**src/rtl/maquina_pkg.sv**
```systemverilog
// Shared definitions for the multi-drink vending machine.
//   estado_t      : controller states; the encoding is the externally visible
//                   'out' state code.
//   MONEDA_*      : credit value of each coin type.
//   valor_moneda  : maps the 2-bit coin type to its credit value.
package maquina_pkg;

  typedef enum logic [2:0] {
    REPOSO   = 3'b000,
    CREDITO  = 3'b001,
    VALIDAR  = 3'b010,
    SERVIR   = 3'b011,
    CAMBIO   = 3'b100,
    DEVOLVER = 3'b101
  } estado_t;

  localparam logic [3:0] MONEDA_1  = 4'd1;
  localparam logic [3:0] MONEDA_2  = 4'd2;
  localparam logic [3:0] MONEDA_5  = 4'd5;
  localparam logic [3:0] MONEDA_10 = 4'd10;

  function automatic logic [3:0] valor_moneda(input logic [1:0] tipo);
    logic [3:0] v;
    case (tipo)
      2'd0:    v = MONEDA_1;
      2'd1:    v = MONEDA_2;
      2'd2:    v = MONEDA_5;
      default: v = MONEDA_10;
    endcase
    return v;
  endfunction

endpackage

```
**src/rtl/temporizador_servicio.sv**
```systemverilog
// Dispense timer: loadable down counter.
//   clk, rst  : clock, asynchronous active-high reset
//   cargar_i  : load the counter with CICLOS (start of dispensing)
//   activo_o  : high while the counter is non-zero (dispense output)
//   fin_o     : high during the last active cycle
module temporizador_servicio #(
  parameter int unsigned CICLOS = 16
) (
  input  logic clk,
  input  logic rst,
  input  logic cargar_i,
  output logic activo_o,
  output logic fin_o
);

  localparam int unsigned CNT_W = $clog2(CICLOS + 1);

  logic [CNT_W-1:0] cuenta_q, cuenta_d;

  always_comb begin
    cuenta_d = cuenta_q;
    if (cargar_i) begin
      cuenta_d = CNT_W'(CICLOS);
    end else if (cuenta_q != '0) begin
      cuenta_d = cuenta_q - CNT_W'(1);
    end
  end

  always_ff @(posedge clk or posedge rst) begin
    if (rst) begin
      cuenta_q <= '0;
    end else begin
      cuenta_q <= cuenta_d;
    end
  end

  assign activo_o = (cuenta_q != '0);
  assign fin_o    = (cuenta_q == CNT_W'(1));

endmodule

```
**src/rtl/maquina_bebidas_multi.sv**
```systemverilog
// Multi-drink vending machine controller.
//   clk, rst       : clock, asynchronous active-high reset
//   hm, tm         : coin pulse and coin type (1/2/5/10 credit units)
//   ha, hc         : water available, per-drink supply available (levels)
//   bp, bb         : selection pulse and drink index
//   cancelar       : cancel pulse (honoured only while holding credit)
//   precio         : flat price table, drink i at [i*CREDIT_W +: CREDIT_W]
//   out            : current state code
//   credito        : accumulated credit
//   sirviendo      : dispense output
//   cambio_valid   : one-cycle change pulse, amount on cambio
//   moneda_rechazo : one-cycle pulse, coin returned unaccepted
module maquina_bebidas_multi
  import maquina_pkg::*;
#(
  parameter int unsigned N_BEBIDAS    = 4,
  parameter int unsigned CREDIT_W     = 8,
  parameter int unsigned DISPENSE_CYC = 16
) (
  input  logic                            clk,
  input  logic                            rst,
  input  logic                            hm,
  input  logic [1:0]                      tm,
  input  logic                            ha,
  input  logic [N_BEBIDAS-1:0]            hc,
  input  logic                            bp,
  input  logic [$clog2(N_BEBIDAS)-1:0]    bb,
  input  logic                            cancelar,
  input  logic [N_BEBIDAS*CREDIT_W-1:0]   precio,
  output logic [2:0]                      out,
  output logic [CREDIT_W-1:0]             credito,
  output logic                            sirviendo,
  output logic                            cambio_valid,
  output logic [CREDIT_W-1:0]             cambio,
  output logic                            moneda_rechazo
);

  localparam int unsigned SEL_W = $clog2(N_BEBIDAS);

  estado_t             estado_q, estado_d;
  logic [CREDIT_W-1:0] credito_q, credito_d;
  logic [SEL_W-1:0]    sel_q, sel_d;
  logic                rechazo_q, rechazo_d;

  logic                cargar;
  logic                serv_activo;
  logic                serv_fin;

  // One extra bit so an overflowing coin is visible before it is stored.
  logic [CREDIT_W:0]   suma;
  logic                desborde;
  logic [CREDIT_W-1:0] resto;

  logic [CREDIT_W-1:0] precio_sel;
  logic                hc_sel;
  logic                sel_valida;

  assign suma     = {1'b0, credito_q} + (CREDIT_W + 1)'(valor_moneda(tm));
  assign desborde = suma[CREDIT_W];
  assign resto    = credito_q - precio_sel;

  // Decode the latched selection; an index with no matching drink leaves
  // sel_valida low, so hc/precio are never read out of range.
  always_comb begin
    precio_sel = '0;
    hc_sel     = 1'b0;
    sel_valida = 1'b0;
    for (int unsigned i = 0; i < N_BEBIDAS; i++) begin
      if (sel_q == SEL_W'(i)) begin
        precio_sel = precio[i*CREDIT_W +: CREDIT_W];
        hc_sel     = hc[i];
        sel_valida = 1'b1;
      end
    end
  end

  always_comb begin
    estado_d  = estado_q;
    credito_d = credito_q;
    sel_d     = sel_q;
    rechazo_d = 1'b0;
    cargar    = 1'b0;
    case (estado_q)
      REPOSO: begin
        if (hm) begin
          if (desborde) begin
            rechazo_d = 1'b1;
          end else begin
            credito_d = suma[CREDIT_W-1:0];
            estado_d  = CREDITO;
          end
        end
      end
      CREDITO: begin
        // cancelar > hm > bp; a coin arriving with cancel is handed back.
        if (cancelar) begin
          estado_d  = DEVOLVER;
          rechazo_d = hm;
        end else if (hm) begin
          if (desborde) begin
            rechazo_d = 1'b1;
          end else begin
            credito_d = suma[CREDIT_W-1:0];
          end
        end else if (bp) begin
          sel_d    = bb;
          estado_d = VALIDAR;
        end
      end
      VALIDAR: begin
        rechazo_d = hm;
        if (!sel_valida) begin
          estado_d = CREDITO;
        end else if (!ha || !hc_sel) begin
          estado_d = DEVOLVER;
        end else if (credito_q < precio_sel) begin
          estado_d = CREDITO;
        end else begin
          estado_d = SERVIR;
          cargar   = 1'b1;
        end
      end
      SERVIR: begin
        rechazo_d = hm;
        if (serv_fin) begin
          credito_d = resto;
          estado_d  = (resto != '0) ? CAMBIO : REPOSO;
        end
      end
      CAMBIO, DEVOLVER: begin
        rechazo_d = hm;
        credito_d = '0;
        estado_d  = REPOSO;
      end
      default: begin
        estado_d  = REPOSO;
        credito_d = '0;
      end
    endcase
  end

  always_ff @(posedge clk or posedge rst) begin
    if (rst) begin
      estado_q  <= REPOSO;
      credito_q <= '0;
      sel_q     <= '0;
      rechazo_q <= 1'b0;
    end else begin
      estado_q  <= estado_d;
      credito_q <= credito_d;
      sel_q     <= sel_d;
      rechazo_q <= rechazo_d;
    end
  end

  temporizador_servicio #(
    .CICLOS (DISPENSE_CYC)
  ) u_temporizador (
    .clk      (clk),
    .rst      (rst),
    .cargar_i (cargar),
    .activo_o (serv_activo),
    .fin_o    (serv_fin)
  );

  // Change is presented straight from the state register so that reset
  // silences it in the same instant.
  assign out            = estado_q;
  assign credito        = credito_q;
  assign sirviendo      = serv_activo;
  assign cambio_valid   = (estado_q == CAMBIO) || (estado_q == DEVOLVER);
  assign cambio         = cambio_valid ? credito_q : '0;
  assign moneda_rechazo = rechazo_q;

endmodule

```
**config.mk**
```make
export PLATFORM = asap7
export DESIGN_NAME = maquina_bebidas_multi
export DESIGN_NICKNAME = d
export VERILOG_FILES = /design/src/rtl/maquina_pkg.sv /design/src/rtl/temporizador_servicio.sv /design/src/rtl/maquina_bebidas_multi.sv
export SDC_FILE = /design/constraint.sdc
export NUM_CORES = 1
export LEC_CHECK = 0
export BUFFER_PORTS_ARGS = -buffer_cell BUFx2_ASAP7_75t_R
export CAP_MARGIN = 20
export CELL_PAD_IN_SITES_DETAIL_PLACEMENT = 2
export CELL_PAD_IN_SITES_GLOBAL_PLACEMENT = 2
export CORE_MARGIN = 0.75
export CORE_UTILIZATION = 30
export CORNER = TC
export CTS_CLUSTER_SIZE = 10
export DETAILED_ROUTE_END_ITERATION = 10
export PLACE_DENSITY_LB_ADDON = 0.25
export SYNTH_ARGS = -nofsm -noshare
export SYNTH_HDL_FRONTEND = slang
export SYNTH_SLANG_ARGS = --single-unit
```
**constraint.sdc**
```tcl
# times in ps, capacitances in fF
create_clock -name clk -period 430 [get_ports clk]
set_input_delay 21.5 -clock clk [delete_from_list [all_inputs] [get_ports clk]]
set_output_delay 21.5 -clock clk [all_outputs]
set_load 5 [all_outputs]
```
---- Word level (Yosys, flattened, before mapping) ----
Cells that the tools add are included.
operators by class
  multiplexer cells ....................... 40
  equal/unequal tests ..................... 17
  reduce and logical (&&, ||, !) cells .... 14
  $lt $le $gt $ge ......................... 1
  add/subtract/negate cells ............... 3
  bitwise logic cells ..................... 3
operators by type and width
  cell                                                                 number
  8-bit two-way mux                                                    9
  8-bit one-hot mux with 4 select lines                                1
  3-bit two-way mux                                                    9
  1-bit two-way mux                                                    15
  3-bit one-hot mux with 4 select lines                                1
  4-bit one-hot mux with 3 select lines                                1
  5-bit two-way mux                                                    2
  8-bit by 4-bit adder with 9-bit output                               1
  8-bit less-than comparator                                           1
  2-bit != test (second input constant)                                4
  8-bit nonzero test                                                   1
  8-bit subtractor                                                     1
  2-bit == test (second input constant)                                3
  3-bit by 2-bit == test with 1-bit output (second input constant)     2
  3-bit == test (second input constant)                                2
  3-bit != test (second input constant)                                2
  5-bit by 1-bit == test with 1-bit output (second input constant)     1
  5-bit AND reduction                                                  1
  5-bit nonzero test                                                   1
  5-bit by 1-bit subtractor with 5-bit output (second input constant)  1
  2-bit by 1-bit == test with 1-bit output (second input constant)     2
  2-bit zero test                                                      2
  4-bit AND reduction                                                  1
  4-bit OR reduction                                                   1
  other kinds (9)                                                      13
storage, ports and cells
  word-level logic and storage cells ...... 83
  input port bits ......................... 46
  bits in registers ....................... 19

---- Logic depth before layout (Yosys ltp) ----
  word-level depth ........................ 11
  depth in mapped cells ................... 15
  mapped depth without buffers ............ 14

---- Cells and area by module ----
From an unflattened synthesis, not the netlist that was laid out.
second synthesis, totals
  cells, all modules ...................... 284
  area, all modules ....................... 33.724 µm²
by module, submodules not included
  module                 instances  cells each  area each (µm²)
  maquina_bebidas_multi  1          254         29.583
  temporizador_servicio  1          30          4.141

---- Worst setup path before layout ----
OpenSTA, ideal clock, no wires.
  kind .................................... reg-to-reg
  start point ............................. reg sel_q[1]
  end point ............................... reg estado_q[1] (netlist: out[1])
  cell stages (with the launch flop) ...... 16
  buffers on the path ..................... 2
  setup time .............................. 28.1 ps
  path slack .............................. -36.8 ps
  arrival time ............................ 438.7 ps
  data required time ...................... 401.9 ps
  period minus slack after synthesis ...... 466.8 ps
  path through ............................ DFFASRHQNx1 > BUFx6f > BUFx12f > AND2x2 > AOI21x1 > AOI211x1 > INVx1 > FAx1 > INVx1 > OA31x2 > OA33x2 > AOI221x1 > OA21x2 > MAJx2 > OR5x2 > AOI22x1
between the ends
  longest elaborated chain between the ends .. 10
ends and longest elaborated chain
  what                                                                        line                                                        source
  start: declaration                                                          maquina_bebidas_multi.sv:42                                 logic [SEL_W-1:0] sel_q, sel_d;
  start signal: assignment                                                    maquina_bebidas_multi.sv:151                                sel_q <= sel_d;
  2-bit zero test                                                             maquina_bebidas_multi.sv:69                                 if (sel_q == SEL_W'(i)) begin
  8-bit two-way mux / 1-bit two-way mux (equally long branches) (4 in a row)  maquina_bebidas_multi.sv:69
  8-bit less-than comparator / 1-bit zero test (equally long branches)        maquina_bebidas_multi.sv:116, maquina_bebidas_multi.sv:114
  2-bit two-way mux / 1-bit logical OR (equally long branches)                maquina_bebidas_multi.sv:116, maquina_bebidas_multi.sv:114
  3-bit two-way mux                                                           maquina_bebidas_multi.sv:114                                end else if (!ha || !hc_sel) begin
  3-bit two-way mux (*)                                                       maquina_bebidas_multi.sv:112                                if (!sel_valida) begin
  3-bit one-hot mux with 4 select lines (*)                                   maquina_bebidas_multi.sv:83                                 case (estado_q)
  end signal: assignment                                                      maquina_bebidas_multi.sv:149                                estado_q <= estado_d;
  end: declaration                                                            maquina_bebidas_multi.sv:40                                 estado_t estado_q, estado_d;
Every way passes the cells marked *; elsewhere a longest branch is shown, timed or not.
A chain may end at the register's enable or synchronous reset.

---- Final worst setup path ----
Same ends and word-level chain as after synthesis.

==> run summary <==
Antenna Nets Post-Route: 0
Yosys top cell area share: 21.9%
Die H: 12.0 um
GRT M2 Usage: 17.5%
Largest net degree at the start of global routing: 28
Crit-path cells: BUFx6f, AND2x4, AOI21x1, AOI211x1, INVx1, FAx1, INVx1, OA31x2, OA33x2, AOI221x1, OA21x2, MAJx2, OR5x2, AOI22x1
Final GP Congestion: 0.529
Yosys warnings: 1
Die W: 12.0 um
WS Path Type: reg -> reg
Worst VDD drop: 4910 uV
Startpoint Class: flip-flop
M2 WL: 376 um
Vias/cell: 6.21
RSZ-0062 raised after global routing: true
Pre-Repair DR Iteration Count: 4
Post-route DRC: 0
DP Area: 42.5 um2
Synth cell types: 45
Starting Density: 30.7%
Crit. End Element: flip-flop
Final wirelength: 875 um
CP peak stage delay: 70 ps
Final WS setup: -22.4 ps
Leakage Power: 33.3 nW
Avg Cell Area, Syn: 0.117 um2
Fin nets: 445
Sequential area share after synthesis: 21.9%
Fmax: 2210 MHz
P per Cell Area: 18800 nW/um2
M4 GRT Util: 1.50%
Count of final hold-check violations: 0
Max_cap viols: 0
CTS tree: built
Vias in the first global route: 3005
Setup Skew: 5.15 ps
Compound-Gate Fraction of Synth Area: 31.7%
Htree depth: 1
Hpwl dp: 719 um
Final setup vio count: 9
Period utilization: 105%
Async set or reset register ratio after synthesis: 100%
Failing checks: setup timing
Netlist Area Pre-Place: 32.8 um2
Fraction of the mapped netlist area in adder cells: 2.04%
Place WS: -20.9 ps
First-pass GRT wire length: 1.39 mm
Wirelength per Cell: 1.85 um
Clock transition at the registers of the reported paths: 42 ps
Top post-synthesis cells by area: DFFASRHQNx1, NAND2x1, OA211x2
M4 wire length: 51 um
CTS root buf: BUFx2
Fin crit period: 452 ps
Status: finished with violations
Post-route cell area: 43.4 um2
Synth area leader: DFFASRHQNx1
Synth Register Bits: 19
Busiest grt layer: M2
IO buf count: 67
Top_reg_cell synth: DFFASRHQNx1
Crit path max-delay cell type: OR5x2
XOR/XNOR Fraction of Synth Area: 7.46%
Cell mode on critical path: INVx1
Clock Tree Buf Depth: 2
Num CTS Buffers: 3
# IOs: 68
Critical Path Fanout Max: 7
FP Rows: 38
Layout overhead on the synthesized area: 32.3%
Share of layout cells above drive strength 1: 50.3%
Worst min path class: in -> reg
CP arrival: 484 ps
Latest clock arrival within the worst-skew pair: 50 ps
Max-slew violation count: 0
GR Util M3: 16.0%
Main combinational cell family by area after synthesis: compound AO/OA/AOI/OAI gates
Number of vias after detailed routing: 2929
Core ar.: 107 um2
Simple-gate share of the synthesized area: 25.8%
Overall Global Routing Usage: 7.54%
Max_slew headroom: 43.2%
M3 routed WL: 422 um
CP required: 461 ps
Final core area utilization: 40.6%
DRT iter0 DRCs: 38
Overflow after GRT: 0
Die area: 143 um2
Mapped Cells: 281
Worst-margin pin slew: 182 ps
Clock sinks: 19
Number of diodes: 0
[metrics by stage]
stage                     hold WS, ps  power, W  instances  TNS, ps
final                            2.47  0.000816        472     -127
after global routing             2.06  0.000854        472     -295
after CTS                        2.72  0.000811        468     -103
after global placement           49.4  0.000770        461    -28.0
after detailed placement         49.6  0.000778        461    -85.5
after floorplan                  32.2  0.000639        299     -155
[cells in the final DEF, fill, tap and decap left out, types with 2 or more instances in the layout]
master | synthesis | layout
NAND2x1 | 26 | 25
NOR2x1 | 10 | 10
OR5x1 | 2 | 2
AND3x1 | 21 | 20
AO21x2 | 1 | 2
INVx2 | 4 | 4
BUFx3 | 1 | 36
AND2x4 | 2 | 3
AND2x2 | 10 | 9
AOI221x1 | 2 | 2
FAx1 | 2 | 2
TIEHIx1 | 1 | 19
AOI21x1 | 7 | 7
OA31x2 | 2 | 2
BUFx6f | 3 | 2
XNOR2x1 | 3 | 3
OA21x2 | 15 | 15
AO211x2 | 3 | 3
BUFx2 | 8 | 72
MAJx2 | 2 | 2
DFFASRHQNx1 | 19 | 19
XNOR2x2 | 10 | 10
AO32x1 | 3 | 3
AO221x1 | 2 | 2
OA211x2 | 19 | 19
OR3x1 | 10 | 9
INVx1 | 43 | 42
XOR2x2 | 2 | 2
OAI22x1 | 3 | 3
OR2x2 | 7 | 7
AO21x1 | 24 | 23
[state kept, by name, summed over array words and instances, names as in the netlist]
signal / count
credito: 8
out: 3
moneda_rechazo: 1
sel_q: 2
u_temporizador.cuenta_q: 5
[critical path, delay by kind of cell (launching register included)]
| family | cells | cell delay, ps |
|---|---|---|
| adders and majority gates | 2 | 53 |
| AOI/OAI and AO/OA | 7 | 155 |
| buffers and inverters | 3 | 68 |
| DFF | 1 | 69 |
| and+or+nand+nor | 2 | 89 |
[final timing paths]
check	from	to	slack (ps)	depth (start not counted)
setup / recovery	sel_q[1]$_DFFE_PP0P_	out[1]$_DFFE_PP0P_	-22	14
hold / removal	bb[0]	sel_q[0]$_DFFE_PP0P_	2	3
setup reg to reg	sel_q[1]$_DFFE_PP0P_	out[1]$_DFFE_PP0P_	-22	14
hold reg to reg	out[1]$_DFFE_PP0P_	out[1]$_DFFE_PP0P_	64	1
max in group asynchronous	rst	out[2]$_DFFE_PP0P_	386	2
min in group asynchronous	rst	credito[0]$_DFFE_PP0P_	12	2
[logic make-up (layout without fill, tap and decap cells)]
family          count (synthesis)  after routing
buf+inv                        61            158
xor+xnor                       15             15
compound gates                 88             88
simple gates                   93             93
fa+ha+maj                       4              4
flops                          19             19
other cells                     1             19
[synthesized netlist by cell type, drive strengths merged, types with 2 or more instances]
library cell / instances
FA: 2
NOR2: 11
OA31: 2
INV: 47
OA211: 19
AOI221: 2
OAI22: 3
AND2: 12
AO32: 3
NAND2: 26
AOI21: 7
MAJ: 2
AO211: 3
OR3: 10
OA21: 15
AND3: 22
XOR2: 2
DFFASRHQN: 19
AO21: 25
OR5: 3
OR2: 7
BUF: 14
XNOR2: 13
AO221: 3
[power by group]
part | switching [W] | internal, W | total (W)
clock | 0.0000196 | 0.00000842 | 0.0000280
combinational | 0.000323 | 0.000361 | 0.000684
sequential | 0.0000278 | 0.0000763 | 0.000104
total | 0.000370 | 0.000445 | 0.000816
[area by class of cell]
cell class / count / area [um2]
Timing Repair Buffer: 107 / 8.47
Multi-Input combinational cell: 200 / 22.2
Tap cell: 76 / 2.22
Clock buffer: 3 / 0.219
Inverter: 47 / 2.14
Clock inverter: 1 / 0.0875
Fill cell: 735 / 63.5
Sequential cell: 19 / 7.20
Tie cell: 19 / 0.831
[layer usage]
layer  vias up  share of wire, %
M5           0               2.7
M3         112                48
M1        1168                 -
M4          25               5.8
M6           0                 0
M7           -                 0
M2        1624                43
[timing repair]
item / 4_1_cts / 5_1_grt
setup buffers: 1 / 4
endpoints found under the hold margin: 2 / 0
resized for setup: 1 / 0
pin swaps: 2 / 16
setup endpoints to repair: 9 / 15
hold buffers: 2 / 0
Power figures use the tool's default switching activity.
